$ cat config.mk
export PLATFORM = ihp-sg13g2
export DESIGN_NAME = p_s_param
export DESIGN_NICKNAME = d
export VERILOG_FILES = /design/src/rtl/p_s_pkg.sv /design/src/rtl/p_s_bank.sv /design/src/rtl/p_s_param.sv
export SDC_FILE = /design/constraint.sdc
export NUM_CORES = 1
export LEC_CHECK = 0
export BUFFER_PORTS_ARGS = -buffer_cell sg13g2_buf_2
export CAP_MARGIN = 20
export CORE_AREA = 25 25 433 436
export DETAILED_ROUTE_END_ITERATION = 10
export DIE_AREA = 0 0 458 461
export GPL_ROUTABILITY_DRIVEN = 0
export PLACE_DENSITY = 0.89
export SYNTH_ARGS = -nofsm -noshare
export SYNTH_HDL_FRONTEND = slang
export SYNTH_SLANG_ARGS = --single-unit
$ cat constraint.sdc
create_clock -name clk -period 2 [get_ports clk]
set_clock_uncertainty 0.15 [all_clocks]
set_input_delay 0.2 -clock clk [delete_from_list [all_inputs] [get_ports clk]]
set_output_delay 0.2 -clock clk [all_outputs]
set_load 0.05 [all_outputs]
$ cat src/rtl/p_s_pkg.sv
// ----------------------------------------------------------------------------
// p_s_pkg
// Shared definitions for the p_s_param parallel-to-serial converter:
//   - frame ordering mode encodings
//   - clog2 helper that never returns less than 1, so index vectors are
//     always at least one bit wide even for degenerate sizes
// ----------------------------------------------------------------------------
package p_s_pkg;

    // Frame ordering, latched per frame from in_mode on its first beat.
    localparam logic ORD_BEAT_MAJOR = 1'b0;   // beat 0 lanes 0..L-1, beat 1 ...
    localparam logic ORD_LANE_MAJOR = 1'b1;   // lane 0 beats 0..B-1, lane 1 ...

    // Ceiling log2 with a floor of 1.
    function automatic int clog2_min1(input int value);
        int result;
        result = 0;
        for (int i = 0; i < 31; i++) begin
            if ((1 << i) < value) begin
                result = i + 1;
            end
        end
        return (result < 1) ? 1 : result;
    endfunction

endpackage : p_s_pkg

$ cat src/rtl/p_s_bank.sv
// ----------------------------------------------------------------------------
// p_s_bank
// One ping-pong bank: LANES*BEATS words of storage plus the frame's order
// mode bit.
//
// Ports:
//   clk      in  clock
//   rst_n    in  asynchronous active-low reset (mode bit only)
//   wr_en    in  write one full beat this cycle
//   wr_beat  in  beat position being written
//   wr_data  in  LANES*W beat, lane l at [l*W +: W]
//   wr_mode  in  order mode, captured when beat 0 is written
//   rd_idx   in  serial word index within the frame
//   rd_word  out word at rd_idx after applying the bank's order mode
// ----------------------------------------------------------------------------
module p_s_bank
    import p_s_pkg::*;
#(
    parameter int W     = 34,
    parameter int LANES = 4,
    parameter int BEATS = 4,
    parameter int IW    = clog2_min1(LANES * BEATS),
    parameter int BW    = clog2_min1(BEATS)
) (
    input  logic                 clk,
    input  logic                 rst_n,
    input  logic                 wr_en,
    input  logic [BW-1:0]        wr_beat,
    input  logic [LANES*W-1:0]   wr_data,
    input  logic                 wr_mode,
    input  logic [IW-1:0]        rd_idx,
    output logic [W-1:0]         rd_word
);

    localparam int LW    = clog2_min1(LANES);
    localparam int LOG_L = $clog2(LANES);
    localparam int LOG_B = $clog2(BEATS);

    logic               mode_reg;
    logic [BW-1:0]      rd_beat;
    logic [LW-1:0]      rd_lane;
    logic [W-1:0]       lane_word [LANES];

    // The mode bit belongs to the frame, so it is taken with beat 0 only.
    always_ff @(posedge clk or negedge rst_n) begin
        if (!rst_n) begin
            mode_reg <= ORD_BEAT_MAJOR;
        end else if (wr_en && (wr_beat == '0)) begin
            mode_reg <= wr_mode;
        end
    end

    // One storage column per lane; a whole beat lands in every column at once.
    genvar gi;
    for (gi = 0; gi < LANES; gi++) begin : g_lane
        logic [W-1:0] mem [BEATS];

        always_ff @(posedge clk) begin
            if (wr_en) begin
                mem[wr_beat] <= wr_data[gi*W +: W];
            end
        end

        assign lane_word[gi] = mem[rd_beat];
    end

    // LANES and BEATS are powers of two, so div/mod reduce to shift/mask.
    always_comb begin
        rd_beat = '0;
        rd_lane = '0;
        if (mode_reg == ORD_BEAT_MAJOR) begin
            rd_beat = BW'(rd_idx >> LOG_L);
            rd_lane = LW'(rd_idx & IW'(LANES - 1));
        end else begin
            rd_lane = LW'(rd_idx >> LOG_B);
            rd_beat = BW'(rd_idx & IW'(BEATS - 1));
        end
    end

    assign rd_word = lane_word[rd_lane];

endmodule : p_s_bank

$ cat src/rtl/p_s_param.sv
// ----------------------------------------------------------------------------
// p_s_param
// Double-buffered parallel-to-serial converter. Frames of BEATS beats, each
// LANES words of W bits, are collected into one of two banks and replayed one
// word per accepted output cycle, in beat-major or lane-major order chosen
// per frame.
//
// Ports:
//   clk        in  clock
//   rst_n      in  asynchronous active-low reset
//   clr        in  synchronous clear, drops every buffered frame
//   in_valid   in  input beat valid
//   in_ready   out a beat can be accepted (write bank not full)
//   in_data    in  beat, lane l at [l*W +: W]
//   in_mode    in  frame order, sampled on the first beat of a frame
//   out_valid  out out_data holds a valid word (read bank full)
//   out_ready  in  downstream accepts the word
//   out_data   out serial word, zero when out_valid is low
//   out_first  out word is index 0 of its frame
//   out_last   out word is index N-1 of its frame
// ----------------------------------------------------------------------------
module p_s_param
    import p_s_pkg::*;
#(
    parameter int W     = 34,
    parameter int LANES = 4,
    parameter int BEATS = 4
) (
    input  logic                 clk,
    input  logic                 rst_n,
    input  logic                 clr,
    input  logic                 in_valid,
    output logic                 in_ready,
    input  logic [LANES*W-1:0]   in_data,
    input  logic                 in_mode,
    output logic                 out_valid,
    input  logic                 out_ready,
    output logic [W-1:0]         out_data,
    output logic                 out_first,
    output logic                 out_last
);

    localparam int N  = LANES * BEATS;
    localparam int IW = clog2_min1(N);
    localparam int BW = clog2_min1(BEATS);

    logic [1:0]     full_reg,    full_next;
    logic           wr_bank_reg, wr_bank_next;
    logic           rd_bank_reg, rd_bank_next;
    logic [BW-1:0]  wr_beat_reg, wr_beat_next;
    logic [IW-1:0]  rd_idx_reg,  rd_idx_next;

    logic           wr_fire;
    logic           rd_fire;
    logic           wr_last;
    logic           rd_last;
    logic [W-1:0]   bank_word [2];

    assign in_ready  = !full_reg[wr_bank_reg];
    assign out_valid = full_reg[rd_bank_reg];

    // clr wins over both handshakes, even though in_ready may read high.
    assign wr_fire = in_valid && in_ready && !clr;
    assign rd_fire = out_valid && out_ready && !clr;

    assign wr_last = (wr_beat_reg == BW'(BEATS - 1));
    assign rd_last = (rd_idx_reg == IW'(N - 1));

    // The last write and the last read of the same cycle always hit
    // different banks, so both full-flag updates can apply together.
    always_comb begin
        full_next    = full_reg;
        wr_bank_next = wr_bank_reg;
        rd_bank_next = rd_bank_reg;
        wr_beat_next = wr_beat_reg;
        rd_idx_next  = rd_idx_reg;

        if (clr) begin
            full_next    = '0;
            wr_bank_next = 1'b0;
            rd_bank_next = 1'b0;
            wr_beat_next = '0;
            rd_idx_next  = '0;
        end else begin
            if (wr_fire) begin
                if (wr_last) begin
                    wr_beat_next           = '0;
                    full_next[wr_bank_reg] = 1'b1;
                    wr_bank_next           = !wr_bank_reg;
                end else begin
                    wr_beat_next = wr_beat_reg + BW'(1);
                end
            end
            if (rd_fire) begin
                if (rd_last) begin
                    rd_idx_next            = '0;
                    full_next[rd_bank_reg] = 1'b0;
                    rd_bank_next           = !rd_bank_reg;
                end else begin
                    rd_idx_next = rd_idx_reg + IW'(1);
                end
            end
        end
    end

    always_ff @(posedge clk or negedge rst_n) begin
        if (!rst_n) begin
            full_reg    <= '0;
            wr_bank_reg <= 1'b0;
            rd_bank_reg <= 1'b0;
            wr_beat_reg <= '0;
            rd_idx_reg  <= '0;
        end else begin
            full_reg    <= full_next;
            wr_bank_reg <= wr_bank_next;
            rd_bank_reg <= rd_bank_next;
            wr_beat_reg <= wr_beat_next;
            rd_idx_reg  <= rd_idx_next;
        end
    end

    // Both banks see the same read index; only the rd_bank word is used.
    genvar gi;
    for (gi = 0; gi < 2; gi++) begin : g_bank
        p_s_bank #(
            .W     (W),
            .LANES (LANES),
            .BEATS (BEATS),
            .IW    (IW),
            .BW    (BW)
        ) u_bank (
            .clk     (clk),
            .rst_n   (rst_n),
            .wr_en   (wr_fire && (wr_bank_reg == 1'(gi))),
            .wr_beat (wr_beat_reg),
            .wr_data (in_data),
            .wr_mode (in_mode),
            .rd_idx  (rd_idx_reg),
            .rd_word (bank_word[gi])
        );
    end

    assign out_data  = out_valid ? bank_word[rd_bank_reg] : '0;
    assign out_first = out_valid && (rd_idx_reg == '0);
    assign out_last  = out_valid && rd_last;

endmodule : p_s_param

$ cat ihp-sg13g2_excerpts/config.mk
# From ihp-sg13g2/config.mk (excerpt)
# The design's config.mk overrides what is set with ?=.
export DONT_USE_CELLS += \
sg13g2_lgcp_1 \
sg13g2_sighold \
sg13g2_slgcp_1 \
sg13g2_dfrbp_2
export CORE_MARGIN ?= 17.5
export PLACE_DENSITY ?= 0.65
export MIN_ROUTING_LAYER    ?= Metal2
export MAX_ROUTING_LAYER    ?= Metal5
$ cat ihp-sg13g2_excerpts/tech.lef
# From ihp-sg13g2/lef/sg13g2_tech.lef (excerpt)
LAYER Metal1
  TYPE ROUTING ;
  DIRECTION HORIZONTAL ;
  PITCH 0.42 ;
  WIDTH 0.16 ;
END Metal1
LAYER Metal2
  TYPE ROUTING ;
  DIRECTION VERTICAL ;
  PITCH 0.48 ;
  WIDTH 0.20 ;
END Metal2
LAYER Metal3
  TYPE ROUTING ;
  DIRECTION HORIZONTAL ;
  PITCH 0.42 ;
  WIDTH 0.20 ;
END Metal3
LAYER Metal4
  TYPE ROUTING ;
  DIRECTION VERTICAL ;
  PITCH 0.48 ;
  WIDTH 0.20 ;
END Metal4
LAYER Metal5
  TYPE ROUTING ;
  DIRECTION HORIZONTAL ;
  PITCH 0.42 ;
  WIDTH 0.20 ;
END Metal5
# From ihp-sg13g2/lef/sg13g2_stdcell.lef (excerpt)
SITE CoreSite
  CLASS CORE ;
  SIZE 0.48 BY 3.78 ;
END CoreSite
$ cat ihp-sg13g2_excerpts/setRC.tcl
# From ihp-sg13g2/setRC.tcl (excerpt)
# Resistance in kohm and capacitance in pF, per um of wire. Final timing uses extracted values instead.
set_layer_rc -layer Metal2 -resistance 2.53519E-03 -capacitance 1.69121E-04
set_layer_rc -layer Metal3 -resistance 1.54329E-03 -capacitance 1.82832E-04
set_layer_rc -layer Metal4 -resistance 6.31424E-04 -capacitance 1.66454E-04
set_layer_rc -layer Metal5 -resistance 6.84051E-04 -capacitance 8.57431E-05
set_wire_rc -signal -resistance 2.07259E-03 -capacitance 1.73072E-04
set_wire_rc -clock -resistance 2.48603E-03 -capacitance 1.44812E-04
$ cat ihp-sg13g2_excerpts/cells.lib
/* An excerpt, not the whole library; the values are those that the flow read. Cells: for some kinds
   of gate, the type with the most total area after synthesis (run 1). Some cells of the worst setup
   path after layout (run 1) are included. Some of that path's arcs have their delay table, with
   only the index points near the path's slews and loads. Of an arc's conditions, only those that
   set its delay on the path are kept. Everything else is left out. */
/* ihp-sg13g2/lib/sg13g2_stdcell_typ_1p20V_25C.lib */
library (sg13g2_stdcell_typ_1p20V_25C) {
  delay_model : table_lookup;
  capacitive_load_unit (1,pf);
  leakage_power_unit : "1pW";
  time_unit : "1ns";
  voltage_unit : "1V";
  nom_temperature : 25;
  nom_voltage : 1.2;
  operating_conditions (sg13g2_stdcell_typ_1p20V_25C) {
    process : 1;
    temperature : 25;
    voltage : 1.2;
  }
  lu_table_template (TIMING_DELAY_7x7ds1) {
    variable_1 : input_net_transition;
    variable_2 : total_output_net_capacitance;
  }
  cell (sg13g2_a21oi_2) {
    area : 14.5152;
    pin (Y) {
      direction : "output";
      function : "!((A1*A2)+B1)";
      timing () {
        related_pin : "A2";
        timing_sense : negative_unate;
        timing_type : combinational;
        cell_fall (TIMING_DELAY_7x7ds1) {
          index_1 ("0.0186, 0.0966, 0.174, 0.3294");
          index_2 ("0.001, 0.0468");
          values ( \
            "0.0407251, 0.137925", \
            "0.0687005, 0.175312", \
            "0.0866366, 0.20758", \
            "0.11129, 0.26087" \
          );
        }
      }
    }
    pin (A1) {
      direction : "input";
      capacitance : 0.00581304;
    }
    pin (A2) {
      direction : "input";
      capacitance : 0.00608028;
    }
    pin (B1) {
      direction : "input";
      capacitance : 0.00564011;
    }
  }
  cell (sg13g2_a221oi_1) {
    area : 14.5152;
    cell_leakage_power : 157.856;
    pin (Y) {
      direction : "output";
      function : "!((A1*A2)+(B1*B2)+C1)";
    }
    pin (A1) {
      direction : "input";
      capacitance : 0.00296655;
    }
    pin (A2) {
      direction : "input";
      capacitance : 0.00300247;
    }
    pin (B1) {
      direction : "input";
      capacitance : 0.00292453;
    }
    pin (B2) {
      direction : "input";
      capacitance : 0.00302059;
    }
    pin (C1) {
      direction : "input";
      capacitance : 0.0028559;
    }
  }
  cell (sg13g2_a22oi_1) {
    area : 10.8486;
    pin (Y) {
      direction : "output";
      function : "!((A1*A2)+(B1*B2))";
      timing () {
        related_pin : "A1";
        timing_sense : negative_unate;
        timing_type : combinational;
        when : "(A2 * B1)";
        cell_rise (TIMING_DELAY_7x7ds1) {
          index_1 ("0.0966, 0.174, 0.3294");
          index_2 ("0.001, 0.0234");
          values ( \
            "0.082028, 0.218856", \
            "0.0986505, 0.246579", \
            "0.11957, 0.295256" \
          );
        }
      }
    }
    pin (A1) {
      direction : "input";
      capacitance : 0.00310361;
    }
    pin (A2) {
      direction : "input";
      capacitance : 0.00309569;
    }
    pin (B1) {
      direction : "input";
      capacitance : 0.00303787;
    }
    pin (B2) {
      direction : "input";
      capacitance : 0.00301539;
    }
  }
  cell (sg13g2_buf_2) {
    area : 9.072;
    pin (X) {
      direction : "output";
      function : "A";
      timing () {
        related_pin : "A";
        timing_sense : positive_unate;
        timing_type : combinational;
        cell_rise (TIMING_DELAY_7x7ds1) {
          index_1 ("0.0966, 0.174");
          index_2 ("0.001, 0.0468");
          values ( \
            "0.0935084, 0.164723", \
            "0.117733, 0.190429" \
          );
        }
      }
    }
    pin (A) {
      direction : "input";
      capacitance : 0.00261926;
    }
  }
  cell (sg13g2_buf_8) {
    area : 23.5872;
    cell_leakage_power : 692.69;
    pin (X) {
      direction : "output";
      function : "A";
    }
    pin (A) {
      direction : "input";
      capacitance : 0.00856578;
    }
  }
  cell (sg13g2_dfrbpq_1) {
    area : 48.9888;
    cell_leakage_power : 510.516;
    pin (Q) {
      direction : "output";
      function : "IQ";
    }
    pin (CLK) {
      direction : "input";
      capacitance : 0.00276968;
    }
    pin (D) {
      direction : "input";
      capacitance : 0.00141962;
    }
    pin (RESET_B) {
      direction : "input";
      capacitance : 0.00508666;
    }
    ff (IQ,IQN) {
      clear : "RESET_B'";
      clocked_on : "CLK";
      next_state : "D";
    }
  }
  cell (sg13g2_dfrbpq_2) {
    area : 50.8032;
    pin (Q) {
      direction : "output";
      function : "IQ";
      timing () {
        related_pin : "CLK";
        timing_sense : non_unate;
        timing_type : rising_edge;
        cell_rise (TIMING_DELAY_7x7ds1) {
          index_1 ("0.0186, 0.0966");
          index_2 ("0.0468, 0.078");
          values ( \
            "0.239245, 0.282804", \
            "0.276785, 0.320311" \
          );
        }
      }
    }
    pin (CLK) {
      direction : "input";
      capacitance : 0.00277906;
    }
    pin (D) {
      direction : "input";
      capacitance : 0.00142328;
    }
    pin (RESET_B) {
      direction : "input";
      capacitance : 0.00513072;
    }
    ff (IQ,IQN) {
      clear : "RESET_B'";
      clocked_on : "CLK";
      next_state : "D";
    }
  }
  cell (sg13g2_mux2_1) {
    area : 18.144;
    cell_leakage_power : 246.339;
    pin (X) {
      direction : "output";
      function : "(!S*A0)+(S*A1)";
    }
    pin (A0) {
      direction : "input";
      capacitance : 0.00278055;
    }
    pin (A1) {
      direction : "input";
      capacitance : 0.00288461;
    }
    pin (S) {
      direction : "input";
      capacitance : 0.00505031;
    }
  }
  cell (sg13g2_mux2_2) {
    area : 19.9584;
    pin (X) {
      direction : "output";
      function : "(!S*A0)+(S*A1)";
      timing () {
        related_pin : "S";
        timing_sense : negative_unate;
        timing_type : combinational;
        when : "(A0 * !A1)";
        cell_fall (TIMING_DELAY_7x7ds1) {
          index_1 ("0.0966, 0.174");
          index_2 ("0.001, 0.0468");
          values ( \
            "0.193317, 0.272163", \
            "0.214624, 0.293276" \
          );
        }
      }
    }
    pin (A0) {
      direction : "input";
      capacitance : 0.00277208;
    }
    pin (A1) {
      direction : "input";
      capacitance : 0.00287527;
    }
    pin (S) {
      direction : "input";
      capacitance : 0.00504218;
    }
  }
  cell (sg13g2_nor2_2) {
    area : 10.8864;
    pin (Y) {
      direction : "output";
      function : "!(A+B)";
      timing () {
        related_pin : "B";
        timing_sense : negative_unate;
        timing_type : combinational;
        cell_fall (TIMING_DELAY_7x7ds1) {
          index_1 ("0.0186, 0.0966, 0.174");
          index_2 ("0.001, 0.0234");
          values ( \
            "0.0197571, 0.0476104", \
            "0.0386333, 0.0870498", \
            "0.0485818, 0.112864" \
          );
        }
      }
    }
    pin (A) {
      direction : "input";
      capacitance : 0.00580332;
    }
    pin (B) {
      direction : "input";
      capacitance : 0.00560432;
    }
  }
  cell (sg13g2_o21ai_1) {
    area : 9.072;
    cell_leakage_power : 126.64;
    pin (Y) {
      direction : "output";
      function : "!((A1+A2)*B1)";
      timing () {
        related_pin : "A2";
        timing_sense : negative_unate;
        timing_type : combinational;
        cell_rise (TIMING_DELAY_7x7ds1) {
          index_1 ("0.0186, 0.0966");
          index_2 ("0.001, 0.0234");
          values ( \
            "0.0584838, 0.216364", \
            "0.0878974, 0.251992" \
          );
        }
      }
    }
    pin (A1) {
      direction : "input";
      capacitance : 0.00337155;
    }
    pin (A2) {
      direction : "input";
      capacitance : 0.0033406;
    }
    pin (B1) {
      direction : "input";
      capacitance : 0.00320963;
    }
  }
}
Use of the excerpt's cells after synthesis (run 1)
Cells by type: dfrbpq_1 (count 1100, total area 53887.7 um^2); mux2_1 (count 1182, total area 21446.2 um^2); buf_8 (count 185, total area 4363.6 um^2); o21ai_1 (count 277, total area 2512.9 um^2); a221oi_1 (count 149, total area 2162.8 um^2); a22oi_1 (count 154, total area 1670.7 um^2); buf_2 (count 52, total area 471.7 um^2); a21oi_2 (count 7, total area 101.6 um^2); nor2_2 (count 4, total area 43.5 um^2); mux2_2 (count 1, total area 20.0 um^2); other types (32) (count 1305, total area 15828.8 um^2); all cells (count 4416, total area 102509.6 um^2).

Cell delays on the worst setup path of the routed design (run 1)
With extracted wires. A load is pins plus wire; the timer also models wire resistance, so a delay can differ from the table's value at that load.

Path kind: register to output. Clock arrival at the launching flip-flop: 0.4210 ns.

Arc by arc: dfrbpq_2 (pins CLK->Q, edges rise->rise, wire delay to the input 0.0000 ns, input slew 0.0276 ns, load capacitance 0.0501 pF, cell delay 0.2473 ns, arrival at the output 0.6683 ns); mux2_2 (pins S->X, edges rise->fall, wire delay to the input 0.0011 ns, input slew 0.1085 ns, load capacitance 0.0398 pF, cell delay 0.2622 ns, arrival at the output 0.9317 ns); buf_16 (pins A->X, edges fall->fall, wire delay to the input 0.0018 ns, input slew 0.0971 ns, load capacitance 0.0902 pF, cell delay 0.1150 ns, arrival at the output 1.0485 ns); buf_8 (pins A->X, edges fall->fall, wire delay to the input 0.0020 ns, input slew 0.0341 ns, load capacitance 0.0100 pF, cell delay 0.0736 ns, arrival at the output 1.1241 ns); buf_8 (pins A->X, edges fall->fall, wire delay to the input 0.0001 ns, input slew 0.0199 ns, load capacitance 0.0118 pF, cell delay 0.0674 ns, arrival at the output 1.1916 ns); buf_8 (pins A->X, edges fall->fall, wire delay to the input 0.0001 ns, input slew 0.0200 ns, load capacitance 0.0220 pF, cell delay 0.0710 ns, arrival at the output 1.2628 ns); buf_16 (pins A->X, edges fall->fall, wire delay to the input 0.0004 ns, input slew 0.0235 ns, load capacitance 0.0327 pF, cell delay 0.0710 ns, arrival at the output 1.3342 ns); buf_16 (pins A->X, edges fall->fall, wire delay to the input 0.0004 ns, input slew 0.0220 ns, load capacitance 0.1207 pF, cell delay 0.0819 ns, arrival at the output 1.4165 ns); mux2_1 (pins S->X, edges fall->rise, wire delay to the input 0.0066 ns, input slew 0.0402 ns, load capacitance 0.0199 pF, cell delay 0.1830 ns, arrival at the output 1.6060 ns); nor2_2 (pins B->Y, edges rise->fall, wire delay to the input 0.0005 ns, input slew 0.0951 ns, load capacitance 0.0142 pF, cell delay 0.0665 ns, arrival at the output 1.6731 ns); o21ai_1 (pins A2->Y, edges fall->rise, wire delay to the input 0.0003 ns, input slew 0.0579 ns, load capacitance 0.0111 pF, cell delay 0.1456 ns, arrival at the output 1.8190 ns); a21oi_2 (pins A2->Y, edges rise->fall, wire delay to the input 0.0002 ns, input slew 0.1421 ns, load capacitance 0.0300 pF, cell delay 0.1516 ns, arrival at the output 1.9708 ns); a22oi_1 (pins A1->Y, edges fall->rise, wire delay to the input 0.0012 ns, input slew 0.1498 ns, load capacitance 0.0153 pF, cell delay 0.1855 ns, arrival at the output 2.1574 ns); buf_2 (pins A->X, edges rise->rise, wire delay to the input 0.0004 ns, input slew 0.1622 ns, load capacitance 0.0271 pF, cell delay 0.1549 ns, arrival at the output 2.3127 ns); buf_8 (pins A->X, edges rise->rise, wire delay to the input 0.0010 ns, input slew 0.0682 ns, load capacitance 0.0524 pF, cell delay 0.0998 ns, arrival at the output 2.4136 ns).

Data arrival time: 2.4144 ns. Data required time: 1.6500 ns. Slack: -0.7644 ns.

==> results.py, run 1 <==
metrics = {
    "logic_synthesis": {
        "synthCells": 4416,
        "seq_area_frac_synth": 0.526,
        "yosysUniqueCellTypes": 42,
        "synth_area_sq_um": 103000,
        "ys_ff_latch": 1100,
        "syn_area_per_cell_sq_um": 23.2,
        "synth_warnings": 1,
    },
    "sta": {
        "drv_fanout": 1,
        "period_needed_ns": 2.76,
        "min_period_over_period": 1.38,
        "finalMaxSlewViolations": 0,
        "rsz0062_at_grt": "yes",
        "layout_setup_ws_ns": -0.764,
        "finalHoldViolations": 0,
        "setup_violations": 127,
        "fmax_mhz": 362,
        "relSlewSlack": 0.816,
        "max_slew.worst_pin.slew_ns": 0.462,
    },
    "clocking": {
        "cts_tree": "done",
        "numCtsBuffers": 187,
        "cts_max_path_buffers": 4,
        "insertion_delay_ns": 0.42,
        "cts.sinks": 1100,
        "clk_pin_slew_ns": 0.03,
        "cts-root-buf": "buf_16",
        "cts_htree_levels": 5,
    },
    "critical_path": {
        "cp.arrival_ns": 2.41,
        "r2r_end": "rd_bank_reg",
        "crit_end": "out_data[28]",
        "crit_path_max_incr_delay_ns": 0.26,
        "cp_common_cell": "buf_8",
        "path_cells": "mux2_2, buf_16, buf_8, buf_8, buf_8, buf_16, buf_16, mux2_1, nor2_2, o21ai_1, a21oi_2, a22oi_1, buf_2, buf_8",
        "crit_type": "register to output pin",
        "r2r_slack_ns": -0.08,
        "worstPathRequired_ns": 1.65,
        "worst_path_max_delay_cell": "mux2_2",
        "path_max_fanout": 8,
        "critPathLaunch": "g_bank[0].u_bank.mode_reg",
        "endpoint_kind": "output pin",
        "startpoint_type": "register",
        "r2r_start": "rd_bank_reg",
        "timing.reg2reg.worst_path_depth": 9,
    },
    "power": {
        "p_total_w": 0.0673,
        "p_leak_nw": 3840,
        "peakVddDrop_v": 0.00922,
        "power_density_nw_per_um2": 527,
    },
    "detailed_routing": {
        "viasPerCell": 8.18,
        "route.detailed.drc": 0,
        "ant_nets": 0,
        "vias": 52200,
        "firstDrtPassIters": 6,
        "drtIter0Drc": 7841,
        "drt-total-wl_um": 349000,
        "wl_per_cell_um": 54.8,
    },
    "global_route": {
        "grt_max_degree": 17,
        "overflow": 0,
        "antenna_found_initial": 0,
        "gr-usage-all-layers": 0.183,
        "grt_pass1_vias": 47600,
        "grt_pass1_wl_um": 436000,
    },
    "floorplanning": {
        "die_h_um": 461,
        "row_count": 108,
        "n_tap_cell": 0,
        "start_util": 0.616,
        "dieArea_sq_um": 211000,
        "dieWidth_um": 458,
        "num_io_pins": 180,
        "coreArea_sq_um": 166000,
    },
    "finish": {
        "largest_register_ffs": 1088,
        "layout_common_cells": "mux2_1, dfrbpq_1, tiehi",
        "multi_input_area_sq_um": 39900,
        "final_common_cell": "mux2_1",
        "nets": 6514,
        "area_delta_synth_final_pct": 24.5,
        "final_cell_area_sq_um": 128000,
        "nFillCells": 4811,
        "antenna-diode-count": 0,
        "regArea_sq_um": 53900,
        "drive_gt1_frac": 0.160,
    },
    "placed_design": {
        "portBuffers": 179,
        "place_area_sq_um": 112000,
        "dp_hpwl_um": 179000,
        "pre_cts_slack_ns": -0.389,
    },
    "outcome": {
        "status": "complete, but fails checks",
        "violations": "fanout limit, setup timing",
    },
    "min_path": {
        "min-delay-path-class": "register to register",
    },
    "flow_run": {
        "maxCapViolCount": 0,
    },
}
cells by family (layout without fill, tap and decap cells):
family	Yosys count	after routing	share of synthesized area
muxes	1302	1302	0.254
DFF	1100	1100	0.526
AOI/OAI and AO/OA	767	767	0.0809
buffers and inverters	682	1560	0.0901
and+or+nand+nor	557	557	0.0486
xor gates and xnor gates	7	7	0.000991
other	1	1088	0.0000708
layer usage:
layer	global-route usage	routed length, um
Metal5	0.00351	5830
Metal4	0.0571	71100
Metal3	0.265	133000
Metal2	0.428	140000
cell type report:
| class | instances | area share |
|---|---|---|
| tie | 1088 | 0.0619 |
| inverter | 169 | 0.00741 |
| timing repair buffer | 1193 | 0.126 |
| sequential | 1100 | 0.422 |
| multi-input combinational | 2633 | 0.312 |
| clock buffer | 197 | 0.0700 |
| clock inverter | 1 | 0.0000853 |
report_power, final:
part	total, W	switching (W)	internal (W)
registers	0.0372	0.00228	0.0349
logic	0.00793	0.00408	0.00385
clock network	0.0222	0.00787	0.0144
total	0.0673	0.0142	0.0531
worst min path at each step:
stage,end,slack (ns),depth (start not counted),startpoint
after floorplan,g_bank[1].u_bank.g_lane[0].mem[2][32],0.13,2,g_bank[1].u_bank.g_lane[0].mem[2][32]
after global placement,full_reg[1],0.13,1,rd_bank_reg
after detailed placement,full_reg[1],0.14,1,rd_bank_reg
after CTS,g_bank[1].u_bank.g_lane[1].mem[2][6],0.15,2,g_bank[1].u_bank.g_lane[1].mem[2][6]
after global routing,g_bank[1].u_bank.g_lane[0].mem[1][8],0.17,1,g_bank[1].u_bank.g_lane[0].mem[1][8]
final,g_bank[1].u_bank.g_lane[1].mem[2][6],0.16,2,g_bank[1].u_bank.g_lane[1].mem[2][6]
what timing repair did:
action | in CTS | in global routing
hold buffers | 142 | 0
gates resized for setup | 327 | 123
hold endpoints to repair | 1104 | 0
pin swaps | 109 | 116
gates cloned | 0 | 0
setup buffers | 74 | 45
endpoints found under the setup margin | 44 | 196
cells in the mapped netlist (all sizes together):
library cell     n  share of area
a21oi          129          0.012
a22oi          154          0.016
and3            13         0.0016
nor2b           30         0.0027
mux2          1183           0.21
tiehi            1       0.000071
nand2b         139          0.012
dfrbpq        1100           0.53
nor3            15         0.0015
mux4           119          0.044
and2            19         0.0017
nor4            18         0.0030
o21ai          277          0.025
nand3b           2        0.00025
nand4           19         0.0020
or3              2        0.00025
a21o            58         0.0072
xnor2            6        0.00085
or2             57         0.0050
inv            169         0.0092
a221oi         149          0.021
xor2             1        0.00014
or4              1        0.00014
nand3           25         0.0022
nand2           91         0.0068
buf            513          0.081
nor2           126         0.0091
through the flow:
step | instances | setup TNS (ns) | util | hold WS [ns]
3_3_place_gp | 5927 | -1.54 | 0.675 | 0.128
3_5_place_dp | 5932 | -5.71 | 0.675 | 0.142
6_report | 6381 | -24.26 | 0.767 | 0.158
5_1_grt | 6381 | -26.53 | 0.767 | 0.174
4_1_cts | 6340 | -16.84 | 0.761 | 0.154
2_1_floorplan | 5503 | 0 | - | 0.129
critical path: cells and delay by family, from the launching register on:
family / cells / cell delay [ns]
multiplexers: 2 / 0.44
buffers and inverters: 8 / 0.73
AND/OR/NAND/NOR: 1 / 0.07
AO/OA/AOI/OAI: 3 / 0.49
flip-flops: 1 / 0.25
Note: power is estimated with default switching activity, not from simulation.
==> inputs of run 2 (changes only) <==
--- a/config.mk
+++ b/config.mk
@@ -5,13 +5,15 @@
 export SDC_FILE = /design/constraint.sdc
 export NUM_CORES = 1
 export LEC_CHECK = 0
+export ABC_AREA = 1
 export BUFFER_PORTS_ARGS = -buffer_cell sg13g2_buf_2
 export CAP_MARGIN = 20
-export CORE_AREA = 25 25 433 436
+export CORE_AREA = 25 25 437 440
 export DETAILED_ROUTE_END_ITERATION = 10
-export DIE_AREA = 0 0 458 461
+export DIE_AREA = 0 0 462 465
 export GPL_ROUTABILITY_DRIVEN = 0
-export PLACE_DENSITY = 0.89
+export PLACE_DENSITY = 0.88
+export REMOVE_ABC_BUFFERS = 1
 export SYNTH_ARGS = -nofsm -noshare
 export SYNTH_HDL_FRONTEND = slang
 export SYNTH_SLANG_ARGS = --single-unit
==> constraint.sdc (replaced) <==
create_clock -name clk -period 2 [get_ports clk]
set_clock_uncertainty 0.15 [all_clocks]
set_input_delay 0.2 -clock clk [delete_from_list [all_inputs] [get_ports clk]]
set_output_delay 0.2 -clock clk [all_outputs]
set_load 0.02 [all_outputs]
==> run 2 against run 1 <==
Against the previous run: the flow still finishes with violations (fanout limit, setup timing); via count is 15% higher; cell count grew 36%; register-to-register slack barely moved; clock-buffer cell count unchanged; non-clock buffer count grew 159; combinational power is 21% lower; global-route usage fell by 2.4 points; clock power barely moved; first-iteration DRC count shrank 8.4%; critical path type unchanged; critical endpoint is now out_data[10]; largest power group unchanged.
==> results.py, run 2 <==
metrics = {
    "floorplanning": {
        "coreArea_sq_um": 169000,
        "row_count": 109,
        "dieArea_sq_um": 215000,
        "num_io_pins": 180,
        "die_h_um": 465,
        "start_util": 0.615,
        "dieWidth_um": 462,
        "n_tap_cell": 0,
    },
    "critical_path": {
        "path_cells": "buf_8, nand2_2, nand2_2, buf_8, buf_1, nand3_1, nand3_1, nand3_1, nand2_2, nand2_2, nor2b_2, buf_8",
        "worst_path_max_delay_cell": "dfrbpq_2",
        "crit_end": "out_data[10]",
        "startpoint_type": "register",
        "crit_family": "simple AND/OR/NAND/NOR gates",
        "critPathLaunch": "rd_idx_reg[0]",
        "endpoint_kind": "output pin",
        "crit_buf_inv": 4,
        "crit_type": "register to output pin",
        "r2r_slack_ns": -0.08,
        "timing.reg2reg.worst_path_depth": 10,
        "path_max_fanout": 6,
        "cp_common_cell": "nand2_2",
        "r2r_start": "rd_bank_reg",
        "cp.arrival_ns": 2.10,
        "r2r_end": "rd_idx_reg[3]",
        "worstPathRequired_ns": 1.65,
        "path_depth": 12,
        "crit_path_max_incr_delay_ns": 0.21,
    },
    "sta": {
        "rsz0062_at_grt": "yes",
        "setup_violations": 44,
        "finalMaxSlewViolations": 0,
        "max_slew.worst_pin.slew_ns": 0.625,
        "relSlewSlack": 0.751,
        "finalHoldViolations": 0,
        "setup_tns_ns": -12.10,
        "fmax_mhz": 408,
        "layout_setup_ws_ns": -0.453,
        "period_needed_ns": 2.45,
        "min_period_over_period": 1.23,
        "drv_fanout": 1,
    },
    "logic_synthesis": {
        "synthTopCellsByArea": "dfrbpq_1, nand2_1, o21ai_1, buf_8, nand3_1",
        "synth_warnings": 1,
        "syn_area_per_cell_sq_um": 15.8,
        "synthCells": 6600,
        "ys.flop_type": "dfrbpq_1",
        "yosysUniqueCellTypes": 24,
        "yosysMostFrequentCell": "nand2_1",
        "synth_area_sq_um": 104000,
        "ys_ff_latch": 1100,
        "yosys.area.top_type": "dfrbpq_1",
        "yosys.area.top_type_share": 0.517,
        "synth_common_cells": "nand2_1, o21ai_1, dfrbpq_1",
        "seq_area_frac_synth": 0.517,
    },
    "power": {
        "p_leak_nw": 3720,
        "peakVddDrop_v": 0.0187,
        "power_density_nw_per_um2": 492,
    },
    "clocking": {
        "cts_tree": "done",
        "cts_htree_levels": 5,
        "cts.sinks": 1100,
        "cts_max_path_buffers": 4,
        "insertion_delay_ns": 0.42,
        "clk_pin_slew_ns": 0.03,
        "numCtsBuffers": 187,
        "cts-root-buf": "buf_16",
    },
    "outcome": {
        "status": "complete, but fails checks",
        "violations": "fanout limit, setup timing",
    },
    "global_route": {
        "grt_pass1_vias": 53500,
        "gr-usage-all-layers": 0.159,
        "antenna_found_initial": 0,
        "grt_pass1_wl_um": 408000,
        "overflow": 0,
        "grt_max_degree": 17,
    },
    "finish": {
        "final_core_util": 0.769,
        "area_delta_synth_final_pct": 25.0,
        "largest_register_ffs": 1088,
        "antenna-diode-count": 0,
        "final_common_cell": "nand2_1",
        "layout_common_cells": "nand2_1, o21ai_1, dfrbpq_1",
        "drive_gt1_frac": 0.136,
        "nets": 8829,
    },
    "placed_design": {
        "pre_cts_slack_ns": -0.136,
        "portBuffers": 179,
        "dp_hpwl_um": 177000,
    },
    "detailed_routing": {
        "viasPerCell": 6.92,
        "drtIter0Drc": 7179,
        "vias": 60200,
        "wl_per_cell_um": 35.7,
        "ant_nets": 0,
        "firstDrtPassIters": 6,
        "route.detailed.drc": 0,
        "drt-total-wl_um": 310000,
    },
    "flow_run": {
        "maxCapViolCount": 0,
    },
    "min_path": {
        "min-delay-path-class": "primary input to register",
    },
}
[run 2: where the power goes]
part / internal [W] / switching [W]
Clock: 0.0143 / 0.00752
Combinational: 0.00256 / 0.00367
Sequential: 0.0345 / 0.00152
Total: 0.0514 / 0.0127
[run 2: logic make-up (layout without fill, tap and decap cells)]
kind of cell,count (synthesis),after routing,share of synthesized area
AO/OA/AOI/OAI,1416,1416,0.124
buffers and inverters,843,1852,0.106
flip-flops,1100,1100,0.517
other,1,1088,0.0000696
AND/OR/NAND/NOR,3240,3240,0.254
[run 2: timing repair]
| action | CTS | global route |
|---|---|---|
| hold buffers | 139 | 0 |
| setup buffers | 23 | 43 |
| pin swaps | 66 | 125 |
| endpoints found under the hold margin | 1041 | 0 |
| gates resized for setup | 361 | 343 |
| endpoints found under the setup margin | 38 | 80 |
[run 2: worst min-delay path by stage]
stage / start / to / depth (start not counted)
CTS: in_data[7] / g_bank[1].u_bank.g_lane[0].mem[1][7] / 3
floorplan: clr / rd_idx_reg[2] / 1
global placement: g_bank[0].u_bank.g_lane[2].mem[3][18] / g_bank[0].u_bank.g_lane[2].mem[3][18] / 2
detailed placement: g_bank[1].u_bank.g_lane[3].mem[0][9] / g_bank[1].u_bank.g_lane[3].mem[0][9] / 2
global route: in_data[7] / g_bank[1].u_bank.g_lane[0].mem[2][7] / 3
finish: in_data[7] / g_bank[1].u_bank.g_lane[0].mem[3][7] / 3
[run 2: cell type report]
class | instances | area, sq um
flip-flops and latches | 1100 | 53900
multi-input cells | 4656 | 40400
fillers | 5777 | 39100
repair buffers | 1352 | 17600
clock buffers | 197 | 8940
tie cells | 1088 | 7900
inverters | 302 | 1700
clock inverters | 1 | 10.9
[run 2: per-layer routing]
metal	share of wire	up-vias	wire length, um	track usage
Metal5	0.0079	-	2450	0.000422
Metal4	0.18	305	56200	0.0304
Metal3	0.38	6578	117000	0.229
Metal2	0.43	27700	134000	0.397
Metal1	-	25600	-	-
[run 2: worst register-to-register path, stage delays in order, from the launching register on]
cell and delay, ns:
dfrbpq_1 0.25, nor2_1 0.09, a21o_1 0.16, inv_1 0.09, nand2_1 0.18, nor2_2 0.15, nand2_1 0.15, nor2_1 0.14
nor2_1 0.08, nor3_1 0.11, dlygate4sd3_1 0.42
[run 2: stage by stage]
step	total power, W	hold slack (ns)	cell area, sq um	std cells
2_1_floorplan	0.0393	0.109	103000	7146
3_3_place_gp	0.0403	0.124	114000	8299
3_5_place_dp	0.0407	0.127	114000	8304
4_1_cts	0.0624	0.00369	128000	8661
5_1_grt	0.0652	0.0226	130000	8696
6_report	0.0641	0.0761	130000	8696
==> inputs of run 3 (changes only) <==
--- a/config.mk
+++ b/config.mk
@@ -14,6 +14,7 @@
 export GPL_ROUTABILITY_DRIVEN = 0
 export PLACE_DENSITY = 0.88
 export REMOVE_ABC_BUFFERS = 1
+export SKIP_LAST_GASP = 1
 export SYNTH_ARGS = -nofsm -noshare
 export SYNTH_HDL_FRONTEND = slang
 export SYNTH_SLANG_ARGS = --single-unit
==> run 3 against run 2 <==
Against the previous run: the run still ends with fanout limit, setup timing unresolved; via count fell by 0.16%; critical path depth rose by 4; hold slack improved by 0.00069 ns; die area did not move; clock-buffer cell count did not move; clock power barely moved; sequential share of layout area rose by 0.12 points; non-clock buffer count rose by 11; combinational power fell by 2%; first-iteration DRC count fell by 0.13%; sequential power barely moved; total power fell by 0.21%; critical path type unchanged; largest cell class unchanged.
==> results.py, run 3 (synthesis gave the netlist of run 2 again) <==
metrics = {
    "outcome": {
        "status": "complete, but fails checks",
        "violations": "fanout limit, setup timing",
    },
    "detailed_routing": {
        "viasPerCell": 6.90,
        "routed-wl-metal3_um": 117000,
        "route.detailed.drc": 0,
        "vias": 60100,
        "drt-total-wl_um": 307000,
        "wl_metal2_um": 133000,
        "wl_metal4_um": 53600,
        "firstDrtPassIters": 5,
        "ant_nets": 0,
        "wl_per_cell_um": 35.2,
        "drtIter0Drc": 7170,
    },
    "sta": {
        "setup_violations": 47,
        "finalHoldViolations": 0,
        "fmax_mhz": 394,
        "period_needed_ns": 2.54,
        "worst_hold_slack_ns": 0.0768,
        "rsz0062_at_grt": "yes",
        "drv_fanout": 1,
        "max_slew.worst_pin.slew_ns": 0.621,
        "finalMaxSlewViolations": 0,
        "setup_tns_ns": -12.24,
        "layout_setup_ws_ns": -0.537,
        "relSlewSlack": 0.752,
        "min_period_over_period": 1.27,
    },
    "placed_design": {
        "dp_hpwl_um": 177000,
        "portBuffers": 179,
        "place_inst": 8304,
    },
    "global_route": {
        "grt_max_degree": 17,
        "grt_pass1_vias": 53200,
        "antenna_found_initial": 0,
        "overflow": 0,
        "grt_pass1_wl_um": 404000,
        "gr-usage-all-layers": 0.157,
    },
    "critical_path": {
        "cp_common_cell": "buf_8",
        "r2r_start": "full_reg[1]",
        "crit_type": "register to output pin",
        "worstPathRequired_ns": 1.65,
        "startpoint_type": "register",
        "r2r_end": "g_bank[1].u_bank.g_lane[1].mem[1][32]",
        "path_cells": "buf_8, buf_1, nand2_2, nand2_2, buf_8, buf_8, buf_2, buf_4, nor2_1, a21oi_1, a21oi_1, nand2_1, nand3_1, nand2_2, nor2b_2, buf_8",
        "timing.reg2reg.worst_path_depth": 13,
        "worst_path_max_delay_cell": "dfrbpq_2",
        "endpoint_kind": "output pin",
        "crit_path_max_incr_delay_ns": 0.21,
        "path_max_fanout": 7,
        "cp.arrival_ns": 2.19,
        "r2r_slack_ns": -0.12,
    },
    "finish": {
        "nets": 8840,
        "nFillCells": 5873,
        "layout_common_cells": "nand2_1, o21ai_1, dfrbpq_1",
        "drive_gt1_frac": 0.130,
        "antenna-diode-count": 0,
        "area_delta_synth_final_pct": 24.7,
        "final_cells": 8707,
        "final_common_cell": "nand2_1",
        "largest_register_ffs": 1088,
    },
    "floorplanning": {
        "dieWidth_um": 462,
        "row_count": 109,
        "num_io_pins": 180,
        "die_h_um": 465,
        "coreArea_sq_um": 169000,
        "start_util": 0.615,
        "dieArea_sq_um": 215000,
        "n_tap_cell": 0,
    },
    "clocking": {
        "cts-root-buf": "buf_16",
        "cts_max_path_buffers": 4,
        "numCtsBuffers": 187,
        "clk_pin_slew_ns": 0.03,
        "insertion_delay_ns": 0.42,
        "cts_htree_levels": 5,
        "cts_tree": "done",
        "cts.sinks": 1100,
    },
    "min_path": {
        "min-delay-path-class": "primary input to register",
        "hold_end": "g_bank[1].u_bank.g_lane[3].mem[0][6]",
        "hold_path_depth": 3,
        "min_from": "in_data[108]",
    },
    "flow_run": {
        "maxCapViolCount": 0,
    },
    "power": {
        "p_leak_nw": 3720,
        "peakVddDrop_v": 0.0196,
        "power_density_nw_per_um2": 492,
    },
}
==> run 3: changes by cell type in the layout (fill, tap and decap cells not counted), moves of 10 or more <==
cell	before	now
nor2_2	68	45
buf_16	254	244
nor2_1	221	244
buf_1	519	539
==> run 3: final cells by class <==
cell class | instances | area, sq um | area share
clock buffers | 197 | 8940 | 0.0687
clock inverters | 1 | 10.9 | 0.0000837
inverters | 302 | 1690 | 0.0130
multi-input cells | 4656 | 40200 | 0.310
flip-flops and latches | 1100 | 53900 | 0.415
tie cells | 1088 | 7900 | 0.0607
repair buffers | 1363 | 17300 | 0.133
==> run 3: per-stage QoR <==
stage	power, W	instance area, sq um	utilization	worst slack, ns
floorplan	0.0393	103000	-	-6.47
global placement	0.0403	114000	0.674	-0.0799
detailed placement	0.0407	114000	0.674	-0.136
CTS	0.0624	128000	0.753	-0.350
global route	0.0651	130000	0.767	-0.665
finish	0.0640	130000	0.767	-0.537
==> run 3: worst max-delay path: cells and delay by family, from the launching register on <==
kind	cells	cell delay [ns]
AND/OR/NAND/NOR	7	0.58
AO/OA/AOI/OAI	2	0.26
flip-flops	1	0.21
buffers and inverters	7	0.72
==> run 3: worst max path at each step <==
stage                       start           end  slack, ns  depth (start not counted)
floorplan           rd_idx_reg[2]  out_data[10]      -6.47                          9
global placement    rd_idx_reg[2]  out_data[10]      -0.08                         14
detailed placement  rd_idx_reg[0]  out_data[32]      -0.14                         18
CTS                 rd_idx_reg[0]  out_data[27]      -0.35                         14
global route        rd_idx_reg[0]  out_data[15]      -0.67                         16
finish              rd_idx_reg[0]  out_data[15]      -0.54                         16
==> run 3: metal layers <==
metal	part of all wire	GRT usage	vias up
Metal2	0.44	0.393	27700
Metal3	0.38	0.228	6470
Metal1	-	-	25600
Metal4	0.17	0.0270	295
Metal5	0.0072	0	-
==> run 3: report_power, final <==
| part | internal, W | switching, W | total [W] |
|---|---|---|---|
| Combinational | 0.00254 | 0.00359 | 0.00613 |
| Clock | 0.0143 | 0.00750 | 0.0218 |
| Sequential | 0.0345 | 0.00150 | 0.0360 |
==> run 3: repair_timing <==
item / in CTS / in global routing
pin swaps: 65 / 124
gates resized for setup: 343 / 296
endpoints found under the hold margin: 1041 / 0
hold buffers: 139 / 0
endpoints found under the setup margin: 38 / 86
setup buffers: 23 / 58
cloned: 0 / 0
